==> config.mk <==
export PLATFORM = asap7
export DESIGN_NAME = seq_mul_writeback
export DESIGN_NICKNAME = d
export VERILOG_FILES = /design/src/rtl/proc_defs.sv /design/src/rtl/mul_shift_add_dp.sv /design/src/rtl/seq_mul_writeback.sv
export SDC_FILE = /design/constraint.sdc
export NUM_CORES = 1
export LEC_CHECK = 0
export BUFFER_PORTS_ARGS = -buffer_cell BUFx2_ASAP7_75t_R
export CAP_MARGIN = 20
export CORE_MARGIN = 0.75
export CORE_UTILIZATION = 58
export CORNER = WC
export CTS_CLUSTER_DIAMETER = 40
export DETAILED_ROUTE_END_ITERATION = 7
export PLACE_DENSITY_LB_ADDON = 0.1
export SKIP_CTS_REPAIR_TIMING = 1
export SYNTH_ARGS = -nofsm -noshare
export SYNTH_HDL_FRONTEND = slang
export SYNTH_HIERARCHICAL = 1
export SYNTH_MINIMUM_KEEP_SIZE = 0
export SYNTH_SLANG_ARGS = --single-unit
==> constraint.sdc <==
# times in ps, capacitances in fF
create_clock -name clk -period 675 [get_ports clk]
set_clock_uncertainty 10 [all_clocks]
set_input_delay 67.5 -clock clk [delete_from_list [all_inputs] [get_ports clk]]
set_output_delay 67.5 -clock clk [all_outputs]
set_load 2 [all_outputs]
==> src/rtl/proc_defs.sv <==
// Definitions shared by the MUL execute/writeback path, the register file and the control unit.
package proc_defs;

    localparam int REG_W      = 8;
    localparam int REG_ADDR_W = 3;

    typedef enum logic [2:0] {
        S_IDLE,
        S_CALC,
        S_WR_LO,
        S_WR_HI,
        S_DONE
    } mul_state_e;

endpackage

==> src/rtl/mul_shift_add_dp.sv <==
// Shift-add multiplier datapath: accumulator, multiplier shift register, adder and bit counter.
// After WIDTH steps {acc, mplr} holds the full unsigned product.
module mul_shift_add_dp #(
    parameter int WIDTH = 8
) (
    input  logic               clk,
    input  logic               reset,
    input  logic               init_i,
    input  logic               step_i,
    input  logic [WIDTH-1:0]   mcand_i,
    input  logic [WIDTH-1:0]   mplr_i,
    output logic               last_step_o,
    output logic [2*WIDTH-1:0] prod_o
);

    localparam int CNT_W = $clog2(WIDTH + 1);

    logic [WIDTH-1:0] acc_q, acc_d;
    logic [WIDTH-1:0] mplr_q, mplr_d;
    logic [WIDTH-1:0] mcand_q, mcand_d;
    logic [CNT_W-1:0] cnt_q, cnt_d;
    logic [WIDTH:0]   sum;

    // The adder carry becomes the top bit of the accumulator as {carry, acc, mplr} shifts right.
    always_comb begin
        sum     = {1'b0, acc_q} + (mplr_q[0] ? {1'b0, mcand_q} : {(WIDTH + 1){1'b0}});
        acc_d   = acc_q;
        mplr_d  = mplr_q;
        mcand_d = mcand_q;
        cnt_d   = cnt_q;
        if (init_i) begin
            acc_d   = '0;
            mplr_d  = mplr_i;
            mcand_d = mcand_i;
            cnt_d   = '0;
        end else if (step_i) begin
            acc_d  = sum[WIDTH:1];
            mplr_d = {sum[0], mplr_q[WIDTH-1:1]};
            cnt_d  = cnt_q + CNT_W'(1);
        end
    end

    always_ff @(posedge clk or posedge reset) begin
        if (reset) begin
            acc_q   <= '0;
            mplr_q  <= '0;
            mcand_q <= '0;
            cnt_q   <= '0;
        end else begin
            acc_q   <= acc_d;
            mplr_q  <= mplr_d;
            mcand_q <= mcand_d;
            cnt_q   <= cnt_d;
        end
    end

    assign last_step_o = (cnt_q == CNT_W'(WIDTH));
    assign prod_o      = {acc_q, mplr_q};

endmodule

==> src/rtl/seq_mul_writeback.sv <==
// MUL execute + writeback: sequential shift-add multiply, then the product is written into
// the register file (low half to rd, optionally high half to rd+1). All outputs are registered.
module seq_mul_writeback
    import proc_defs::*;
#(
    parameter int WIDTH   = REG_W,
    parameter int ADDR_W  = REG_ADDR_W,
    parameter bit WB_HIGH = 1'b1
) (
    input  logic               clk,
    input  logic               reset,
    input  logic               start,
    input  logic [WIDTH-1:0]   op_a,
    input  logic [WIDTH-1:0]   op_b,
    input  logic [ADDR_W-1:0]  rd,
    output logic               busy,
    output logic               done,
    output logic [2*WIDTH-1:0] product,
    output logic [ADDR_W-1:0]  rf_address,
    output logic               rf_load,
    output logic [WIDTH-1:0]   rf_d_in
);

    mul_state_e         state_q, state_d;
    logic [ADDR_W-1:0]  rd_q, rd_d;
    logic               busy_q, busy_d;
    logic               done_q, done_d;
    logic [2*WIDTH-1:0] product_q, product_d;
    logic [ADDR_W-1:0]  rf_addr_q, rf_addr_d;
    logic               rf_load_q, rf_load_d;
    logic [WIDTH-1:0]   rf_data_q, rf_data_d;

    logic               dp_init;
    logic               dp_step;
    logic               dp_last;
    logic [2*WIDTH-1:0] dp_prod;

    mul_shift_add_dp #(.WIDTH(WIDTH)) u_dp (
        .clk        (clk),
        .reset      (reset),
        .init_i     (dp_init),
        .step_i     (dp_step),
        .mcand_i    (op_a),
        .mplr_i     (op_b),
        .last_step_o(dp_last),
        .prod_o     (dp_prod)
    );

    // CALC keeps stepping until the counter reports WIDTH completed iterations.
    always_comb begin
        state_d = state_q;
        rd_d    = rd_q;
        dp_init = 1'b0;
        dp_step = 1'b0;
        case (state_q)
            S_IDLE: begin
                if (start) begin
                    dp_init = 1'b1;
                    rd_d    = rd;
                    state_d = S_CALC;
                end
            end
            S_CALC: begin
                if (dp_last) begin
                    state_d = S_WR_LO;
                end else begin
                    dp_step = 1'b1;
                end
            end
            S_WR_LO: state_d = WB_HIGH ? S_WR_HI : S_DONE;
            S_WR_HI: state_d = S_DONE;
            S_DONE:  state_d = S_IDLE;
            default: state_d = S_IDLE;
        endcase
    end

    // Outputs are decoded from the upcoming state so they line up with it in the same cycle.
    always_comb begin
        busy_d    = (state_d != S_IDLE);
        done_d    = (state_d == S_DONE);
        rf_load_d = 1'b0;
        rf_addr_d = rf_addr_q;
        rf_data_d = rf_data_q;
        product_d = product_q;
        case (state_d)
            S_WR_LO: begin
                rf_load_d = 1'b1;
                rf_addr_d = rd_q;
                rf_data_d = dp_prod[WIDTH-1:0];
            end
            S_WR_HI: begin
                rf_load_d = 1'b1;
                rf_addr_d = rd_q + ADDR_W'(1);
                rf_data_d = dp_prod[2*WIDTH-1:WIDTH];
            end
            S_DONE:  product_d = dp_prod;
            default: ;
        endcase
    end

    always_ff @(posedge clk or posedge reset) begin
        if (reset) begin
            state_q   <= S_IDLE;
            rd_q      <= '0;
            busy_q    <= 1'b0;
            done_q    <= 1'b0;
            product_q <= '0;
            rf_addr_q <= '0;
            rf_load_q <= 1'b0;
            rf_data_q <= '0;
        end else begin
            state_q   <= state_d;
            rd_q      <= rd_d;
            busy_q    <= busy_d;
            done_q    <= done_d;
            product_q <= product_d;
            rf_addr_q <= rf_addr_d;
            rf_load_q <= rf_load_d;
            rf_data_q <= rf_data_d;
        end
    end

    assign busy       = busy_q;
    assign done       = done_q;
    assign product    = product_q;
    assign rf_address = rf_addr_q;
    assign rf_load    = rf_load_q;
    assign rf_d_in    = rf_data_q;

endmodule

==> results of run 1 <==
[final timing paths]
path	depth (start not counted)	start	end
hold reg to reg	1	u_dp/acc_q[1]	u_dp/acc_q[1]
max in group asynchronous	5	reset	state_q[0]
setup reg to reg	7	state_q[1]	u_dp/mcand_q[1]
setup / recovery	7	state_q[1]	u_dp/mcand_q[1]
hold / removal	3	op_b[6]	u_dp/mplr_q[6]
min in group asynchronous	4	reset	product[14]
[power groups by stage]
stage | Combinational, mW | Clock, mW | Sequential (mW)
CTS | 0.315 | 0.0616 | 0.189
global placement | 0.311 | 0 | 0.191
detailed placement | 0.314 | 0 | 0.191
global route | 0.333 | 0.0645 | 0.192
floorplan | 0.301 | 0 | 0.181
finish | 0.317 | 0.0613 | 0.189
[layout make-up]
class	count	area [um2]
fill	478	25.1
sequential	62	23.5
multi-input combinational	222	23.1
timing repair buffer	80	5.85
inverter	62	2.84
tie	62	2.71
tap	68	1.98
clock buffer	14	1.52
clock inverter	1	0.102
[through the flow]
stage	worst slack, ps	std cells
2_1_floorplan	133	435
3_3_place_gp	114	534
3_5_place_dp	97.3	534
4_1_cts	86.1	549
5_1_grt	59.2	571
6_report	74.3	571
[placed cells by master, fill, tap and decap left out, types with 8 or more instances in the layout]
| master | synthesis | routed |
|---|---|---|
| AND4x1_ASAP7_75t_R | 15 | 15 |
| OAI21x1_ASAP7_75t_R | 9 | 9 |
| BUFx2_ASAP7_75t_R | 10 | 89 |
| DFFASRHQNx1_ASAP7_75t_R | 62 | 62 |
| AND2x2_ASAP7_75t_R | 12 | 12 |
| TIEHIx1_ASAP7_75t_R | 2 | 62 |
| OA211x2_ASAP7_75t_R | 9 | 9 |
| OA21x2_ASAP7_75t_R | 40 | 40 |
| XNOR2x2_ASAP7_75t_R | 8 | 8 |
| OR3x1_ASAP7_75t_R | 22 | 22 |
| INVx1_ASAP7_75t_R | 57 | 56 |
| AO21x1_ASAP7_75t_R | 21 | 21 |
| OR2x2_ASAP7_75t_R | 13 | 13 |
| NAND2x1_ASAP7_75t_R | 32 | 32 |
[logic make-up after synthesis]
family,synth area share [%]
AND/OR/NAND/NOR,19.7
AO/OA/AOI/OAI,21.0
buffers and inverters,10.9
flip-flops,44.8
XOR/XNOR,2.78
adder cells (fa/ha/maj),0.640
other,0.167
[per-layer routing]
| metal | track usage (%) | vias to the layer above | share of wire, % |
|---|---|---|---|
| M1 | - | 1415 | - |
| M2 | 23.2 | 2050 | 38 |
| M3 | 18.7 | 274 | 48 |
| M4 | 2.88 | 34 | 10 |
| M5 | 3.20 | 0 | 2.7 |
| M6 | 0 | 0 | 0 |
| M7 | 0 | - | 0 |
[flip-flops by register name, summed over array words and instances (netlist names)]
name / count
done: 1
product: 16
busy: 1
rd_q: 3
state_q: 2
u_dp/cnt_q: 4
rf_address: 3
u_dp/acc_q: 8
rf_d_in: 8
u_dp/mplr_q: 8
u_dp/mcand_q: 8
[critical path: cells and delay by family, from the launching register on]
kind,cells,cell delay (ps)
AO/OA/AOI/OAI,1,35
AND/OR/NAND/NOR,2,130
buffers and inverters,4,263
flip-flops,1,128
==> results, run 1 <==
- The top-area cell type share of the netlist area is between 40% and 50%.
- The design internal power is ~0.35 mW.
- The clock tree from TritonCTS is done.
- The worst-case vdd ir drop is 2.79 mV.
- The clock latency on the worst-skew pair is between 90 and 100 ps.
- The sum of routed wire length over all layers is about 950 um.
- The number of buffers created by CTS is 9.
- The first TritonRoute pass finished after 4 iterations.
- The share of total power dissipated in sequential elements is between 30% and 40%.
- The floorplan step defined a die boundary enclosing 121 um2.
- The analysis attributes to cell leakage a power of approximately 540 nW.
- The via density per instance is between 6 and 7.
- The slew at the pin with the worst max-slew slack is 190 ps.
- In this run, the combinational gates consume a little under three fifths of the power.
- In this run the tightest slew margin relative to its limit is about 40%.
- The switching component of the power is between 0.2 and 0.25 mW.
- The commonest cells after synthesis are 62 x DFFASRHQNx1_ASAP7_75t_R, 57 x INVx1_ASAP7_75t_R, 40 x OA21x2_ASAP7_75t_R, 32 x NAND2x1_ASAP7_75t_R, 22 x OR3x1_ASAP7_75t_R.
- STA classifies the critical path startpoint as a flop.
- After detailed routing, the average wire length per cell comes to 1.66 um.
- Dividing total power by cell area gives a power density of slightly above 9000 nW/um2.
- The area of the core region is about 87 um2.
- The number of top-level pins is 52.
- The number of design-rule violations left by the first detailed-router iteration is 97.
- In the detailed route, the total length drawn on M4 is 99 um.
- After layout, the worst path uses between 80% and 90% of the clock period.
- The slowest stage cell on the critical path is DFFASRHQNx1_ASAP7_75t_R.
- Per report_power, the clock group accounts for a little over a tenth of the total.
- The final setup violation count is 0.
- The maximum clock frequency is ~1.7 GHz.
- The share of layout cells above drive strength 1 is 38.0%.
- The per-instance average area after synthesis is roughly 0.14 um2.
- The length of routed wiring on M2 is 363 um.
- The count of final max-slew check failures came to 0.
- The total length of routed M3 wires is between 400 and 500 um.
- The final net count is around 520.
- Setup repair after global routing left no endpoint under its margin.
- The worst hold path class is in2reg.
- The synthesized area is 52.4 um2.
- The die is 11.0 um wide.
- Cells fill 71.0% of the core in the end.
- The number of global-route vias before repair came to 3304.
- The cell repeated most along the worst path is INVx2_ASAP7_75t_R.
- The first global-routing pass estimated about 1.5 mm of wire.
- The detail route stage leaves a number of antenna-violating nets equal to 0.
- After layout, the design draws a total of 0.568 mW.
- The combined global-route utilization of all metal layers is around a tenth.
- The floorplan has 34 rows.
- The most area-hungry cell type in the Yosys netlist is DFFASRHQNx1_ASAP7_75t_R.
- The most used flip-flop cell after synthesis is DFFASRHQNx1_ASAP7_75t_R.
- The largest net degree at the start of global routing is 29.
- For this configuration, the core starts out at a cell density of 60.4%.
- The area growth from synthesis to layout is 17.5%.
- The worst setup path is captured at a flop.
- Counting I/O delays and the setup requirement, the final critical path takes about 600 ps.
- The worst setup path category is reg2reg.
- After clock tree synthesis, the clock-pin slew on the worst setup and hold paths is 51 ps.
- Walking the worst path, the cells encountered are INVx2, OR4x1, INVx2, INVx1, BUFx3, NAND2x1, OA21x2.
- The count of final hold-check violations is 0.
- The post-layout instance area is 61.6 um2.
- Buffers placed on the I/O ports in this run total just over 50.
- Sorting the synthesized cells by area gives the leading types as DFFASRHQNx1_ASAP7_75t_R 45%, OA21x2_ASAP7_75t_R 7.8%, NAND2x1_ASAP7_75t_R 5.3%, INVx1_ASAP7_75t_R 4.8%, OR3x1_ASAP7_75t_R 3.7%.
- The maximum cell stage delay along the critical path is between 100 and 150 ps.
- In this run the worst path has a maximum fanout of 17.
- The sink count of the clock tree is 62.
- The H-tree depth is 3.
- The repair_antennas step left the layout with diodes totalling 0.
- The number of library cell types mapped by synthesis is 41.
- The sequential fraction of the synthesis area is 44.8%.
- Synthesis produced 375 cells.
- After global routing the overflow that remains totals 0.
- In this run the cell area measured after placement is a little under 60 um2.
- Max-cap violations in this run came to 0.
- The hold slack is between 10 and 15 ps.
- The die outline height is between 10 and 15 um.
- The clock passes through at most 2 buffers.
- STA puts the critical path data required time at around 730 ps.
- Data on the critical path arrives at its endpoint at around 660 ps.
- The post-route DRC violation count is 0.
- The run finished with clean final reports.
- Synthesis inferred 62 register bits.
- The detailed placer's ending HPWL is between 700 and 800 um.
- The number of warnings reported in the yosys synthesis log is 33.
- In this run the clock root is driven by a BUFx2_ASAP7_75t_R.
- Of all flip-flops after synthesis, the portion carrying an async set or reset was 100%.
- The most frequently used cell type in the post-synthesis netlist is DFFASRHQNx1_ASAP7_75t_R.
- The slack of the worst reg-to-reg path is between 70 and 80 ps.
- At the end of routability-driven placement, the weighted congestion stood at between 0.5 and 0.6.
- For the final routed database, the setup TNS stands at 0 ps.
- Summing over every cut layer, the via total after detailed routing is between 3000 and 4000.
- Net switching is 38.2% of the power.
Power figures use the tool's default switching activity.
==> run 2, diff against run 1 <==
CORE_UTILIZATION = 50   (was 58)
clock period = 710 ps   (was 675 ps; I/O delays follow)
==> run 2 against run 1 <==
Via count is 3.6% lower. Combinational power down 6%. Non-clock buffer count fell by 2. Sequential cell count unchanged. Utilization is 11 points lower. Count of clock-buffer cells in the layout grew 1. Register-to-register slack lost 2 ps.
==> results, run 2 (synthesis results as in run 1) <==
- The worst hold path belongs to the class in2reg.
- The worst setup path is of the reg2reg kind.
- The worst setup slack before clock tree synthesis is 87.4 ps (-9.87 ps).
- The flow ran to the end, and the final reports show no timing, DRC or antenna violations.
- The die outline area was 138 um2 (+14%).
- The total length of routed M3 wires is 457 um (unchanged).
- The worst setup path is launched from a flop.
- The buffer levels on the longest clock path came to 2 (unchanged).
- The clock tree root buffer cell is BUFx2_ASAP7_75t_R.
- Among all stages on the critical path, the largest delay is contributed by DFFASRHQNx1_ASAP7_75t_R.
- The sink count of the clock tree is 62 (unchanged).
- The summed negative setup slack over all endpoints is 0 ps (unchanged).
- The combined global-route utilization of all metal layers was 8.98% (-0.78 points).
- The post-route DRC violation count is 0 (unchanged).
- The routability congestion estimate from global placement was 0.577 (-1.9%).
- The slack of the worst reg-to-reg path is 73 ps (-2 ps).
- The number of vias in the routed layout is 3638 (-3.6%).
- The maximum clock frequency is 1.57 GHz (-5.7%).
- The clock latency on the worst-skew pair is 94 ps (about the same).
- The worst-path maximum fanout was 22 (+5).
- The number of rows created at floorplan is 37 (+8.8%).
- The number of global-route vias before repair is 3248 (-1.7%).
- The H-tree depth is 3 (unchanged).
- The leftover overflow at the end of global routing is 0 (unchanged).
- The number of design-rule violations left by the first detailed-router iteration was 180 (+86%).
- The number of flip-flops under the largest register name is 16 (unchanged).
- The ratio of final minimum period to clock period was 89.7% (+0.76 points).
- The worst relative slew slack came to 39.4% (-1.2 points).
- The die outline height is 11.7 um (+6.7%).
- The worst-case vdd ir drop is 2.62 mV (-5.9%).
- The routed length per placed instance came to 1.70 um (+2.5%).
- The cell repeated most along the worst path is INVx1_ASAP7_75t_R.
- The count of final hold-check violations is 0 (unchanged).
- The clock tree from TritonCTS is done.
- The remaining number of nets flagged by the antenna check after routing is 0 (unchanged).
- Relative to the synthesized area, the layout overhead comes to 17.1%.
- The post-route minimum period is 637 ps (+36.5 ps).
- The static power due to leakage is 534 nW (-1.8%).
- The detailed placer's ending HPWL came to 724 um (+1.3%).
- The worst path required time is 767 ps (+37 ps).
- The post-detailed-placement cell area is 58.4 um2 (about the same).
- The initial standard-cell utilization of the core is 51.4% (-9.0 points).
- The number of buffers created by CTS is 9 (unchanged).
- The first-pass GRT wire length came to 1.55 mm (+1.9%).
- The detailed-router iteration count before antenna repair is 4 (unchanged).
- The number of top-level pins came to 52 (unchanged).
- The hold slack is 14.6 ps (+3.30 ps).
- The via density per instance is 6.33 (-4.2%).
- The count of final max-slew check failures was 0 (unchanged).
- STA classifies the critical path endpoint as a flop.
- The post-layout instance area came to 61.4 um2 (-0.40%).
- The sum of routed wire length over all layers is 976 um (+3.2%).
- The critical path's top delay family is buffers and inverters.
- Setup repair after global routing left no endpoint under its margin.
- The diode insertion count for antenna repair is 0 (unchanged).
- The die width is 11.7 um (+6.7%).
- The number of max-cap violations is 0 (unchanged).
- The buffers plus inverters on the worst setup path is 4 (unchanged).
- The share of layout cells above drive strength 1 is 37.7% (-0.25 points).
- The smallest setup slack after layout is 72.8 ps (-1.53 ps).
- The wire length on M4 is 82 um (-17%).
- The library cell used most frequently in the layout, excluding fill and tap cells, is BUFx2_ASAP7_75t_R.
- The worst path arrival time came to 695 ps (+39 ps).
- The power density of the placed cells came to 8640 nW/um2 (-6.2%).
- The slew at the pin with the worst max-slew slack is 194 ps (+3.69 ps).
- The area of the core region is 102 um2 (+18%).
- The clock transition at the registers of the reported paths was 47 ps (-3 ps).
- The largest net degree at the start of global routing is 29 (unchanged).
- The number of buffers inserted by port buffering is 51 (unchanged).
- The total power of the final layout was 0.530 mW (-6.6%).
- Walking the worst path, the cells encountered are INVx1, OR4x1, INVx2, INVx1, BUFx2, NAND2x1, OA21x2.
- The final setup violation count is 0 (unchanged).
- The final net count is 520 (-0.38%).
- The maximum cell stage delay along the critical path is 149 ps (+21 ps).
- In the layout the commonest cells are 91 x BUFx2_ASAP7_75t_R, 62 x DFFASRHQNx1_ASAP7_75t_R, 62 x TIEHIx1_ASAP7_75t_R, 56 x INVx1_ASAP7_75t_R, 40 x OA21x2_ASAP7_75t_R.
- The length of routed wiring on M2 is 399 um (+9.9%).
[run 2: cell type report]
class | instances | area (um2)
clock buffer | 15 | 1.36
fill | 612 | 40.6
inverter | 62 | 2.84
multi-input combinational | 222 | 23.1
sequential | 62 | 23.5
tap | 74 | 2.16
tie | 62 | 2.71
timing repair buffer | 78 | 5.69
[run 2: worst register-to-register path, stage delays in order, from the launching register on]
cell and delay [ps]:
DFFASRHQNx1_ASAP7_75t_R 149, INVx1_ASAP7_75t_R 57, OR4x1_ASAP7_75t_R 102, INVx2_ASAP7_75t_R 58, INVx1_ASAP7_75t_R 64, BUFx2_ASAP7_75t_R 87
NAND2x1_ASAP7_75t_R 47, OA21x2_ASAP7_75t_R 37
[run 2: worst paths after layout]
check | start | to | depth (start not counted)
setup / recovery | state_q[0] | u_dp/mcand_q[6] | 7
hold / removal | op_b[5] | u_dp/mplr_q[5] | 3
setup reg to reg | state_q[0] | u_dp/mcand_q[6] | 7
hold reg to reg | u_dp/acc_q[1] | u_dp/acc_q[1] | 1
max in group asynchronous | reset | busy | 5
min in group asynchronous | reset | product[15] | 4
[run 2: power breakdown]
part	switching [mW]	leakage [nW]	internal, mW
registers	0.0377	154	0.143
clock network	0.0274	20.7	0.0233
logic	0.138	360	0.160
total	0.203	534	0.326
[run 2: metal layers]
metal	part of all wire [%]	vias to the layer above	track usage [%]
M7	0	-	0
M2	41	1993	22.5
M3	47	190	16.2
M4	8.4	42	2.92
M5	3.4	2	2.91
M1	-	1411	-
M6	0.31	0	0
[run 2: metrics by stage]
step / cells / util (%)
floorplan: 435 / -
global placement: 538 / 57.3
detailed placement: 538 / 57.3
CTS: 553 / 58.6
global route: 575 / 60.2
finish: 575 / 60.2
==> run 3, diff against run 2 <==
==> constraint.sdc (replaced) <==
# times in ps, capacitances in fF
create_clock -name clk -period 710 [get_ports clk]
set_clock_uncertainty 10 [all_clocks]
set_input_delay 106.5 -clock clk [delete_from_list [all_inputs] [get_ports clk]]
set_output_delay 106.5 -clock clk [all_outputs]
set_load 2 [all_outputs]
==> run 3 against run 2 <==
Count of clock-buffer cells in the layout decreased by 3. Via count fell by 4.0%. Worst hold slack lost 3.5 ps. Die area unchanged. Sequential cell count unchanged. Non-clock buffer count fell by 22. Largest power group unchanged.
==> results, run 3 (synthesis results as in run 1) <==
- The library cells used most frequently in the layout, excluding fill and tap cells, are 65 x BUFx2_ASAP7_75t_R, 62 x DFFASRHQNx1_ASAP7_75t_R, 62 x TIEHIx1_ASAP7_75t_R, 56 x INVx1_ASAP7_75t_R, 40 x OA21x2_ASAP7_75t_R.
- The smallest setup slack after layout is 77.0 ps (+4.24 ps).
- The startpoint kind of the worst setup timing path is a flop.
- The area used by multi-input combinational logic is 23.1 um2 (unchanged).
- The worst path required time came to 766 ps (-2 ps).
- The area growth from synthesis to layout is 14.1%.
- The number of standard cells in the final layout excluding fillers is 553 (-3.8%).
- The first-pass GRT wire length is 1.52 mm (-2.1%).
- The post-route DRC violation count was 0 (unchanged).
- The instance count after placement with tap cells included came to 538 (unchanged).
- The diode insertion count for antenna repair is 0 (unchanged).
- The remaining number of nets flagged by the antenna check after routing is 0 (unchanged).
- The slew at the pin with the worst max-slew slack is 193 ps (-1.24 ps).
- The ratio of final minimum period to clock period was 89.2% (-0.60 points).
- The power density of the placed cells was 8830 nW/um2 (+2.2%).
- The final setup violation count came to 0 (unchanged).
- The die width is 11.7 um (unchanged).
- The number of vias in the routed layout was 3494 (-4.0%).
- The sum of routed wire length over all layers is 944 um (-3.3%).
- The number of flip-flops under the largest register name came to 16 (unchanged).
- The sequential cell area is 23.5 um2 (unchanged).
- The run finished with clean final reports.
- The post-detailed-placement cell area is 58.4 um2 (unchanged).
- The startpoint identified for the worst register-to-register timing path is state_q[0].
- The endpoint type of the worst setup path is a flop.
- The worst path arrival time is 689 ps (-6 ps).
- The total power of the final layout is 0.528 mW (-0.37%).
- The maximum cell stage delay along the critical path is 149 ps (about the same).
- Tracing the worst setup path back leads to its startpoint at state_q[0].
- The leftover overflow at the end of global routing was 0 (unchanged).
- The summed negative setup slack over all endpoints was 0 ps (unchanged).
- The final net count was 498 (-4.2%).
- The design internal power was 0.324 mW (-0.67%).
- The share of layout cells above drive strength 1 was 34.9% (-2.9 points).
- The critical path goes through INVx1, OR4x1, INVx2, INVx1, BUFx2, NAND2x1, OA21x2.
- The H-tree depth is 3 (unchanged).
- The number of rows created at floorplan came to 37 (unchanged).
- The die outline height is 11.7 um (unchanged).
- The count of final hold-check violations is 0 (unchanged).
- The static power due to leakage is 515 nW (-3.7%).
- Setup repair after global routing left no endpoint under its margin.
- The core occupancy in the finished layout is 58.7% (-1.5 points).
- The combined global-route utilization of all metal layers came to 8.82% (-0.15 points).
- The buffers plus inverters on the worst setup path is 4 (unchanged).
- The largest net degree at the start of global routing came to 29 (unchanged).
- The initial standard-cell utilization of the core is 51.4% (unchanged).
- The clock share of power was 9.7% (about the same).
- The worst-path maximum fanout is 22 (unchanged).
- The slowest stage of the critical path belongs to the cell DFFASRHQNx1_ASAP7_75t_R.
- The post-layout instance area came to 59.8 um2 (-2.5%).
- The die outline area came to 138 um2 (unchanged).
- Among cell families on the critical path, the largest total delay comes from buffers and inverters.
- The sequential power share is 34.3% (about the same).
- The detailed-router iteration count before antenna repair came to 4 (unchanged).
- The post-route minimum period is 633 ps (-4.24 ps).
- The clock transition at the registers of the reported paths was 51 ps (+4 ps).
- The routability congestion estimate from global placement is 0.571 (-1.0%).
- The detailed placer's ending HPWL is 717 um (-0.97%).
- The number of fill cells in the layout is 590 (-3.6%).
- The buffer levels on the longest clock path is 2 (unchanged).
- The maximum clock frequency came to 1.58 GHz (+0.67%).
- The worst hold path class is in2async.
- The clock latency on the worst-skew pair was 94 ps (about the same).
- The number of buffers inserted by port buffering was 51 (unchanged).
- The number of design-rule violations left by the first detailed-router iteration was 123 (-32%).
- The routed length per placed instance is 1.71 um (+0.57%).
- The worst setup path is of the reg2reg kind.
- The count of final max-slew check failures came to 0 (unchanged).
- Leaving out fill and tap cells, the most frequent cell in the layout is BUFx2_ASAP7_75t_R.
- The via density per instance is 6.32 (-0.14%).
- The number of global-route vias before repair is 3200 (-1.5%).
- The tree is rooted in a BUFx2_ASAP7_75t_R.
- The number of buffers created by CTS is 9 (unchanged).
- The number of top-level pins is 52 (unchanged).
- The number of max-cap violations came to 0 (unchanged).
- The proportion of total power due to net switching is 38.5% (+0.19 points).
- The clock tree from TritonCTS is done.
- The area of the core region is 102 um2 (unchanged).
- The worst setup slack before clock tree synthesis is 86.4 ps (-1.01 ps).
- The worst-case vdd ir drop is 2.81 mV (+7.2%).
- The worst relative slew slack is 39.8% (+0.39 points).
- The hold slack came to 11.1 ps (-3.51 ps).
- The part of the total power dissipated in combinational logic was 56.0% (-0.2 points).
- The switching component of the power is 0.204 mW (+0.12%).
- By instance count, the cell type seen most on the critical path is INVx1_ASAP7_75t_R.
- The sink count of the clock tree is 62 (unchanged).
==> run 3: cell types whose count changed in the layout (fill, tap and decap cells not counted), sizes merged <==
cell  change
BUF      -25
INV       +3
==> run 3: worst register-to-register path: stages, from the launching register on <==
cell and delay, ps:
DFFASRHQNx1_ASAP7_75t_R 149, INVx1_ASAP7_75t_R 57, OR4x1_ASAP7_75t_R 102, INVx2_ASAP7_75t_R 57, INVx1_ASAP7_75t_R 62, BUFx2_ASAP7_75t_R 86
NAND2x1_ASAP7_75t_R 46, OA21x2_ASAP7_75t_R 37
==> run 3: worst paths after layout <==
check                      cells past startpoint  slack, ps               to
max                                            7         77  u_dp/mcand_q[5]
min                                            2         11      product[11]
max reg2reg                                    7         77  u_dp/mcand_q[5]
min reg2reg                                    1         84    u_dp/acc_q[1]
max in group asynchronous                      3        531             done
min in group clk                               2         24   u_dp/mplr_q[2]
==> run 3: layout make-up <==
cell class              instances  share of cell area [%]
flip-flops and latches         62                    39.3
repair buffers                 56                    6.82
tie cells                      62                    4.53
well taps                      74                    3.61
multi-input cells             222                    38.7
clock buffers                  12                    1.97
clock inverters                 3                   0.366
inverters                      62                    4.75
==> run 3: power groups by stage <==
stage,logic (mW),registers (mW),clock network [mW]
5_1_grt,0.312,0.184,0.0544
3_3_place_gp,0.294,0.183,0
3_5_place_dp,0.297,0.184,0
4_1_cts,0.297,0.181,0.0520
6_report,0.296,0.181,0.0512
2_1_floorplan,0.286,0.172,0
==> run 3: metal layers <==
| layer | track usage (%) | wire, um |
|---|---|---|
| M3 | 16.4 | 441 |
| M7 | 0 | 0 |
| M6 | 0 | 0 |
| M5 | 3.34 | 33 |
| M4 | 2.14 | 75 |
| M2 | 21.8 | 394 |
